File: src/rtl/misr_pkg.sv
// misr_pkg: shared FSM state type, default polynomial/seed and sample-counter width.
package misr_pkg;
  typedef enum logic [1:0] {IDLE, CAPTURE, COMPARE, DONE} state_e;
  localparam logic [7:0] DEF_POLY = 8'h1D;
  localparam logic [7:0] DEF_SEED = 8'h00;
  localparam int CNT_W = 8;
endpackage

File: src/rtl/misr_core.sv
// misr_core: signature register with polynomial feedback, seed load and zero-fill shift.
module misr_core
  import misr_pkg::*;
#(
  parameter int SIG_W = 8,
  parameter logic [SIG_W-1:0] POLY = SIG_W'(DEF_POLY)
) (
  input  logic             clk,
  input  logic             rst_n,
  input  logic             load,
  input  logic             en,
  input  logic             shift,
  input  logic [2:0]       smp,
  input  logic [SIG_W-1:0] seed,
  output logic [SIG_W-1:0] sig
);
  logic [SIG_W-1:0] sig_q, sig_d, shl;
  always_comb begin
    shl = {sig_q[SIG_W-2:0], 1'b0};
    sig_d = load ? seed : en ? (shl ^ (sig_q[SIG_W-1] ? POLY : '0) ^ SIG_W'(smp)) : shift ? shl : sig_q;
  end
  always_ff @(posedge clk or negedge rst_n)
    if (!rst_n) sig_q <= '0;
    else sig_q <= sig_d;
  assign sig = sig_q;
endmodule

File: config.mk
export PLATFORM = ihp-sg13g2
export DESIGN_NAME = misr_core
export DESIGN_NICKNAME = d
export VERILOG_FILES = /design/src/rtl/misr_pkg.sv /design/src/rtl/misr_core.sv
export SDC_FILE = /design/constraint.sdc
export NUM_CORES = 1
export LEC_CHECK = 0
export BUFFER_PORTS_ARGS = -buffer_cell sg13g2_buf_2
export CAP_MARGIN = 20
export CORE_AREA = 24 24 87 90
export CTS_CLUSTER_SIZE = 8
export DETAILED_ROUTE_END_ITERATION = 12
export DIE_AREA = 0 0 111 114
export SKIP_CTS_REPAIR_TIMING = 1
export SLEW_MARGIN = 20
export SYNTH_ARGS = -nofsm -noshare
export SYNTH_HDL_FRONTEND = slang
export SYNTH_SLANG_ARGS = --single-unit
File: constraint.sdc
create_clock -name clk -period 2.4 [get_ports clk]
set_input_delay 0 -clock clk [delete_from_list [all_inputs] [get_ports clk]]
set_output_delay 0 -clock clk [all_outputs]
set_load 0.05 [all_outputs]
==> results of run 1 <==
-- final cells by class --
| cell class | count | share of cell area, % |
|---|---|---|
| timing repair buffer | 25 | 21.1 |
| sequential | 8 | 37.1 |
| multi-input combinational | 39 | 38.1 |
| clock buffer | 3 | 2.58 |
| inverter | 2 | 1.03 |
-- kinds of logic after synthesis --
logic type	share of synthesized area, %
muxes	6.49
and+or+nand+nor	19.7
xor gates and xnor gates	8.66
buffers and inverters	5.20
DFF	46.8
AOI/OAI and AO/OA	13.2
-- worst max-delay path by stage --
stage,start,to,cells after the start
6_report,sig[7]$_DFFE_PN0P_,sig[2]$_DFFE_PN0P_,4
5_1_grt,sig[7]$_DFFE_PN0P_,sig[2]$_DFFE_PN0P_,4
4_1_cts,sig[7]$_DFFE_PN0P_,sig[2]$_DFFE_PN0P_,4
3_5_place_dp,sig[7]$_DFFE_PN0P_,sig[2]$_DFFE_PN0P_,4
3_3_place_gp,sig[7]$_DFFE_PN0P_,sig[2]$_DFFE_PN0P_,4
2_1_floorplan,sig[7]$_DFFE_PN0P_,sig[2]$_DFFE_PN0P_,4
-- critical path: cells and delay by family (launching register included) --
kind / cells / cell delay [ps]
xor gates and xnor gates: 1 / 130
and+or+nand+nor: 3 / 330
DFF: 1 / 240
-- layer usage --
layer / wire (µm) / vias up
Metal2: 880 / 171
Metal5: 0 / -
Metal4: 49 / 0
Metal1: - / 234
Metal3: 1130 / 8
-- placed cells by master (no fill, tap or decap) --
cell,instances
nor2_2,1
mux2_1,3
o21ai_1,6
and2_1,3
nand2_1,9
inv_1,2
nand3_1,1
buf_2,26
nand4_1,1
a21oi_1,5
nor2_1,1
nor3_1,1
xnor2_1,1
a22oi_1,1
dfrbpq_1,8
xor2_1,4
or4_2,1
buf_1,2
or2_1,1
-- metrics by stage --
step	worst slack, ps	instances	area (µm²)	hold slack, ps
5_1_grt	1520	77	1060	21.7
4_1_cts	1580	77	1060	3.51
3_5_place_dp	1600	74	1030	175
2_1_floorplan	1450	51	838	97.0
6_report	1580	77	1060	8.80
3_3_place_gp	1620	74	1030	174
-- where the power goes --
group	internal (mW)	switching, mW	total, mW
Sequential	0.199	0.0101	0.209
Clock	0.0247	0.0296	0.0545
Combinational	0.0321	0.0523	0.0845
Total	0.256	0.0920	0.348
==> impl_metrics.ini, run 1 <==
[run_status]
outcome = complete, no violations

[drt]
drt_first_iter_violations = 25
wl_um = 2060
num_vias = 413
ant_nets = 0
via_per_inst = 5.36
dr.pass1.iters = 4
routedWlPerCell_um = 26.7
drc = 0

[yosys]
yosysWarnings = 1
synth_top_area_share_pct = 46.8
synthTopCellsByArea = dfrbpq_1 47%, nand2_1 7.8%, xor2_1 6.9%, mux2_1 6.5%, o21ai_1 6.5%
yosys.area.top_type = dfrbpq_1
syn-cell-area_um2 = 838
syn-num-nets = 67
synth.most_common_cell = nand2_1
yosysSeqAreaShare_pct = 46.8
ys_types = 19
synth_seq_cells = 8
synth_common_cells = 9 x nand2_1, 8 x dfrbpq_1, 6 x o21ai_1
synthCells = 51
avgSynthCellArea_um2 = 16.4
ys.flop_type = dfrbpq_1

[power_and_ir_drop]
ir_worst_vdd_mv = 1.12
total_power_mw = 0.348
power.density_mw_per_mm2 = 330
power_leakage_nw = 172

[final_layout]
layout-drive-gt1-share_pct = 36.4
fin_util_pct = 27.8
multi_input_area_um2 = 403
nFillCells = 280
syn_to_final_growth_pct = 26.0
largest_register_ffs = 8
area.sequential_um2 = 392
final_nets = 95
antenna_cells = 0

[grt]
antenna_found_initial = 0
top_usage_layer = Metal2
grt_pass1_wl_um = 2990
grt_pass1_vias = 444
grt_overflow = 0
track_usage_pct = 2.37
grt_util_metal4_pct = 0
grtUsagemetal2_pct = 4.86
grt_max_degree = 9
metal3_usage_pct = 4.63

[die]
die_w_um = 111
core_area_mm2 = 0.00380
initial_core_util_pct = 22.0
die_y_um = 114
ioPinCount = 24
nWellTaps = 0
rows = 16
dieArea_mm2 = 0.0127

[worst_setup_path]
r2r_slack_ps = 1580
critPathMaxStageDelay_ps = 240
path_max_fanout = 5
reg2reg_depth = 4
worst_ep_required_time_ps = 2440
cp-end-kind = register
crit_arrival_ps = 860
cp_cell_sequence = xor2_1, nand2_1, or4_2, nand3_1
crit_type = reg2reg
r2r-start = sig[7]$_DFFE_PN0P_
startpoint_type = register
reg2reg_to = sig[2]$_DFFE_PN0P_
cpMaxStageDelayCell = dfrbpq_1

[job]
maxCapViolCount = 0

[sta]
min_period_ps = 819
setup_viol = 0
drv_fanout = 0
hold_viol = 0
post-route-period-util_pct = 34.1
grt_setup_unrepaired = no
max_slew_margin_pct = 94.2
tns_ps = 0
clock.fmax_mhz = 1220
skew_ps = 4.02
slew_viol_final = 0
worst_pin_slew_ps = 147

[placed_design]
dp_hpwl_um = 1740
portBuffers = 23
gp_congestion = 0.509

[hold_path]
hp-start = seed[0]
min_path_type = in2reg
holdPathEnd = sig[0]$_DFFE_PN0P_
holdPathStages = 3

[clocking]
clock_path_buffers = 2
cts_made_buffers = 3
cts_tree = done
root_buffer = buf_2
clk_latency_ps = 160
htree_num_levels = 1
clkTransAtPathRegs_ps = 50
clock_sinks = 8
Power figures use the tool's default switching activity.
==> inputs of run 2 (changes only) <==
--- a/config.mk
+++ b/config.mk
@@ -5,6 +5,7 @@
 export SDC_FILE = /design/constraint.sdc
 export NUM_CORES = 1
 export LEC_CHECK = 0
+export ABC_AREA = 1
 export BUFFER_PORTS_ARGS = -buffer_cell sg13g2_buf_2
 export CAP_MARGIN = 20
 export CORE_AREA = 24 24 87 90
==> constraint.sdc (replaced) <==
create_clock -name clk -period 0.8 [get_ports clk]
set_input_delay 0 -clock clk [delete_from_list [all_inputs] [get_ports clk]]
set_output_delay 0 -clock clk [all_outputs]
set_load 0.05 [all_outputs]
==> run 2 against run 1 <==
Cell count increased by 19%. Critical path depth grew 3. Area after synthesis rose by 1.5%. Critical endpoint unchanged.
==> impl_metrics.ini, run 2 <==
[run_status]
outcome = complete, no violations

[final_layout]
syn_to_final_growth_pct = 32.6
final_nets = 109
largest_register_ffs = 8
layout_common_cells = 28 x buf_2, 18 x nand2_1, 10 x inv_1, 9 x o21ai_1, 7 x dfrbpq_1
nFillCells = 275
multi_input_area_um2 = 385
antenna_cells = 0
area.sequential_um2 = 394
layout_commonest_cell = buf_2
layout-drive-gt1-share_pct = 34.8

[power_and_ir_drop]
total_power_mw = 1.06
internal_power_mw = 0.775
ir_worst_vdd_mv = 3.98
seq_power_share_pct = 58.6
power.density_mw_per_mm2 = 938
switching_share_pct = 26.7
power_leakage_nw = 170
power_frac_comb_pct = 24.8
pwr-share-clk_pct = 16.6
switching_power_mw = 0.283

[placed_design]
gp_congestion = 0.499
portBuffers = 23
dp_hpwl_um = 1850

[sta]
setup_viol = 0
clock.fmax_mhz = 1470
hold_viol = 0
worst_pin_slew_ps = 168
max_slew_margin_pct = 93.3
drv_fanout = 0
min_period_ps = 678
slew_viol_final = 0
skew_ps = 4.30
post-route-period-util_pct = 84.8
grt_setup_unrepaired = no
tns_ps = 0

[worst_setup_path]
startpoint = sig[7]$_DFFE_PN0P_
startpoint_type = register
r2r-start = sig[7]$_DFFE_PN0P_
crit_type = reg2reg
path_max_fanout = 6
worst_ep_required_time_ps = 840
cp-end-kind = register
crit_arrival_ps = 720

[clocking]
clock_sinks = 8
clk_latency_ps = 150
cts_made_buffers = 3
root_buffer = buf_2
clock_path_buffers = 2
cts_tree = done
htree_num_levels = 1
clkTransAtPathRegs_ps = 50

[die]
core_area_mm2 = 0.00380
dieArea_mm2 = 0.0127
initial_core_util_pct = 22.4
ioPinCount = 24
die_y_um = 114
nWellTaps = 0
die_w_um = 111
rows = 16

[grt]
track_usage_pct = 2.60
grt_max_degree = 9
grt_overflow = 0
antenna_found_initial = 0
grt_pass1_vias = 514
grt_pass1_wl_um = 3410

[yosys]
yosysWarnings = 1
yosys.area_share.simple_pct = 21.5
avgSynthCellArea_um2 = 13.5
synth_compound_area_share_pct = 18.5
synth_top_area_share_pct = 46.1
yosys.area.top_type = dfrbpq_1
synthTopCellsByArea = dfrbpq_1 46%, nand2_1 15%, o21ai_1 9.6%, inv_1 6.4%, a21oi_1 6.4%
synth_common_cells = 18 x nand2_1, 10 x inv_1, 9 x o21ai_1
ys_types = 12
ys.flop_type = dfrbpq_1
synth_seq_cells = 8
synth_xor_area_share_pct = 5.12
muxShareOfSynthArea_pct = 0
synth.most_common_cell = nand2_1
synthCells = 63
yosysSeqAreaShare_pct = 46.1
syn-num-nets = 79
synth_comb_area_leader = simple AND/OR/NAND/NOR gates
syn-cell-area_um2 = 851

[drt]
routedWlPerCell_um = 24.3
drc = 0
num_vias = 491
ant_nets = 0
drt_first_iter_violations = 63
dr.pass1.iters = 2
via_per_inst = 5.34
wl_um = 2230

[job]
maxCapViolCount = 0

[hold_path]
min_path_type = in2reg
hp-start = seed[0]
[run 2: path summary, 6_finish.rpt]
path                       slack (ps)  cells after the start                  to
min in group asynchronous         100                      1  sig[6]$_DFFE_PN0P_
min                                40                      3  sig[0]$_DFFE_PN0P_
max                               120                      7  sig[2]$_DFFE_PN0P_
max in group asynchronous         670                      1  sig[2]$_DFFE_PN0P_
max reg2reg                       120                      7  sig[2]$_DFFE_PN0P_
min reg2reg                       320                      2  sig[2]$_DFFE_PN0P_
[run 2: cell type report]
cell class,count,share of cell area (%)
flip-flops and latches,8,34.9
clock buffers,4,3.05
multi-input cells,43,34.1
repair buffers,26,22.2
inverters,11,5.79
[run 2: power by group through the flow]
stage / combinational [mW] / sequential [mW] / clock [mW]
finish: 0.262 / 0.620 / 0.176
CTS: 0.267 / 0.621 / 0.183
detailed placement: 0.266 / 0.627 / 0
global route: 0.288 / 0.625 / 0.200
global placement: 0.263 / 0.627 / 0
floorplan: 0.0801 / 0.709 / 0
[run 2: cell families after synthesis]
kind of cell	after synthesis
buffers and inverters	12
DFF	8
and+or+nand+nor	23
AOI/OAI and AO/OA	17
xor gates and xnor gates	3
[run 2: metal layers]
| layer | up-vias | wire, µm | track usage [%] | share of wire, % |
|---|---|---|---|---|
| Metal1 | 267 | - | - | - |
| Metal2 | 218 | 1080 | 5.98 | 49 |
| Metal3 | 6 | 1130 | 4.60 | 51 |
| Metal4 | 0 | 18 | 0 | 0.81 |
| Metal5 | - | 0 | 0 | 0 |
[run 2: through the flow]
stage | hold slack [ps] | cell area [µm²] | worst slack, ps | utilization (%) | instances
2_1_floorplan | 97.0 | 853 | 75.8 | - | 63
5_1_grt | 35.6 | 1130 | 44.2 | 29.7 | 92
3_5_place_dp | 201 | 1090 | 135 | 28.8 | 88
3_3_place_gp | 198 | 1090 | 140 | 28.8 | 88
6_report | 44.1 | 1130 | 122 | 29.7 | 92
4_1_cts | 38.7 | 1130 | 121 | 29.7 | 92
[run 2: worst max-delay path, cell delays in order, from the launching register on]
cell and delay (ps):
dfrbpq_2 220, inv_1 60, nand2b_1 50, nand2_1 60
nand2_1 40, nand3_1 70, nand2_1 40, nand2_1 40
==> inputs of run 3 (changes only) <==
--- a/config.mk
+++ b/config.mk
@@ -5,7 +5,7 @@
 export SDC_FILE = /design/constraint.sdc
 export NUM_CORES = 1
 export LEC_CHECK = 0
-export ABC_AREA = 1
+export ABC_AREA = 0
 export BUFFER_PORTS_ARGS = -buffer_cell sg13g2_buf_2
 export CAP_MARGIN = 20
 export CORE_AREA = 24 24 87 90
==> run 3 against run 2 <==
Register-to-register slack worse by 80 ps. Fmax decreased by 11%. Worst hold slack gained 20 ps. Core utilization decreased by 0.38 points. Wire length is 5.0% lower. Worst setup slack worse by 84 ps. First-iteration DRC count is 78% lower. Global-route usage shrank 0.23 points. Combinational power grew 2%. Design area fell by 1.3%. Via count shrank 14%.
==> impl_metrics.ini, run 3 (same netlist as run 1, synthesis figures left out) <==
[drt]
via_per_inst = 5.20
num_vias = 421
ant_nets = 0
drc = 0
dr.pass1.iters = 2
drt_first_iter_violations = 14
wl_um = 2120
routedWlPerCell_um = 26.2

[worst_setup_path]
crit_family = simple AND/OR/NAND/NOR gates
reg2reg_to = sig[2]$_DFFE_PN0P_
critPathBufInv = 0
reg2reg_depth = 4
r2r_slack_ps = 40
crit_arrival_ps = 800
worst_ep_required_time_ps = 840
startpoint = sig[7]$_DFFE_PN0P_
cp-endpoint = sig[2]$_DFFE_PN0P_
critPathMaxStageDelay_ps = 210
path_max_fanout = 4
cp_cell_sequence = xor2_1, nand2_1, or4_2, nand3_1
r2r-start = sig[7]$_DFFE_PN0P_
cpMaxStageDelayCell = dfrbpq_2
startpoint_type = register
crit_type = reg2reg
cp.depth = 4
cp-end-kind = register

[clocking]
htree_num_levels = 1
clk_latency_ps = 160
cts_tree = done
root_buffer = buf_2
cts_made_buffers = 3
clock_sinks = 8
clock_path_buffers = 2
clkTransAtPathRegs_ps = 50

[die]
nWellTaps = 0
ioPinCount = 24
dieArea_mm2 = 0.0127
die_w_um = 111
die_y_um = 114
initial_core_util_pct = 22.0
rows = 16
core_area_mm2 = 0.00380

[power_and_ir_drop]
power_leakage_nw = 171
ir_worst_vdd_mv = 9.18
power.density_mw_per_mm2 = 965

[grt]
grt_pass1_wl_um = 3030
track_usage_pct = 2.37
grt_max_degree = 9
grt_overflow = 0
grt_pass1_vias = 452
antenna_found_initial = 0

[final_layout]
layout_commonest_cell = buf_2
layout-drive-gt1-share_pct = 38.3
layout_common_cells = 27 x buf_2, 9 x nand2_1, 7 x dfrbpq_1, 6 x o21ai_1, 5 x a21oi_1
final_nets = 98
nFillCells = 276
antenna_cells = 0
largest_register_ffs = 8
syn_to_final_growth_pct = 32.9

[sta]
post-route-period-util_pct = 95.2
layout_setup_ws_ps = 38.2
hold_viol = 0
setup_viol = 0
skew_ps = 1.95
worst_pin_slew_ps = 168
slew_viol_final = 0
hold-worst-slack_ps = 64.2
grt_setup_unrepaired = yes
clock.fmax_mhz = 1310
max_slew_margin_pct = 93.3
min_period_ps = 762
drv_fanout = 0

[placed_design]
gp_congestion = 0.508
dp_hpwl_um = 1750
portBuffers = 23
place_ws_ps = 32.6

[run_status]
outcome = complete, no violations

[hold_path]
min_path_type = in2reg

[job]
maxCapViolCount = 0
## run 3: routing by layer
layer	part of all wire, %	track usage (%)	vias up	wire length (µm)
Metal5	0	0	-	0
Metal4	0.094	0	0	2
Metal3	54	4.83	2	1150
Metal2	46	4.59	181	965
Metal1	-	-	238	-
## run 3: how the worst min path moves through the flow
stage / end / startpoint / cells after the start / slack [ps]
finish: sig[2]$_DFFE_PN0P_ / seed[2] / 3 / 60
global route: sig[2]$_DFFE_PN0P_ / seed[2] / 3 / 70
CTS: sig[0]$_DFFE_PN0P_ / seed[0] / 3 / 8
detailed placement: sig[0]$_DFFE_PN0P_ / seed[0] / 3 / 180
global placement: sig[0]$_DFFE_PN0P_ / seed[0] / 3 / 170
floorplan: sig[0]$_DFFE_PN0P_ / rst_n / 0 / 100
## run 3: cell type report
| class | instances | area (µm²) | share of cell area (%) |
|---|---|---|---|
| inverter | 2 | 10.9 | 0.977 |
| timing repair buffer | 28 | 272 | 24.4 |
| sequential | 8 | 394 | 35.3 |
| multi-input combinational | 39 | 403 | 36.2 |
| clock buffer | 4 | 34.5 | 3.09 |
## run 3: tightest hold or removal path, delay by kind of cell
kind | cells | cell delay [ps]
buf+inv | 1 | 50
simple gates | 1 | 50
compound gates | 1 | 60
## run 3: through the flow
step	std cells	power [mW]	setup TNS, ps	utilization, %	area (µm²)
final	81	1.08	0	29.3	1110
after global placement	75	0.897	0	27.8	1060
after CTS	79	1.08	0	28.7	1090
after floorplan	51	0.802	-15.6	-	840
after global routing	81	1.12	-6.12	29.3	1110
after detailed placement	75	0.901	0	27.8	1060
## run 3: where the power goes
part | total, mW | internal, mW | switching, mW
combinational | 0.268 | 0.105 | 0.163
sequential | 0.628 | 0.600 | 0.0282
clock | 0.179 | 0.0882 | 0.0909
total | 1.07 | 0.792 | 0.282
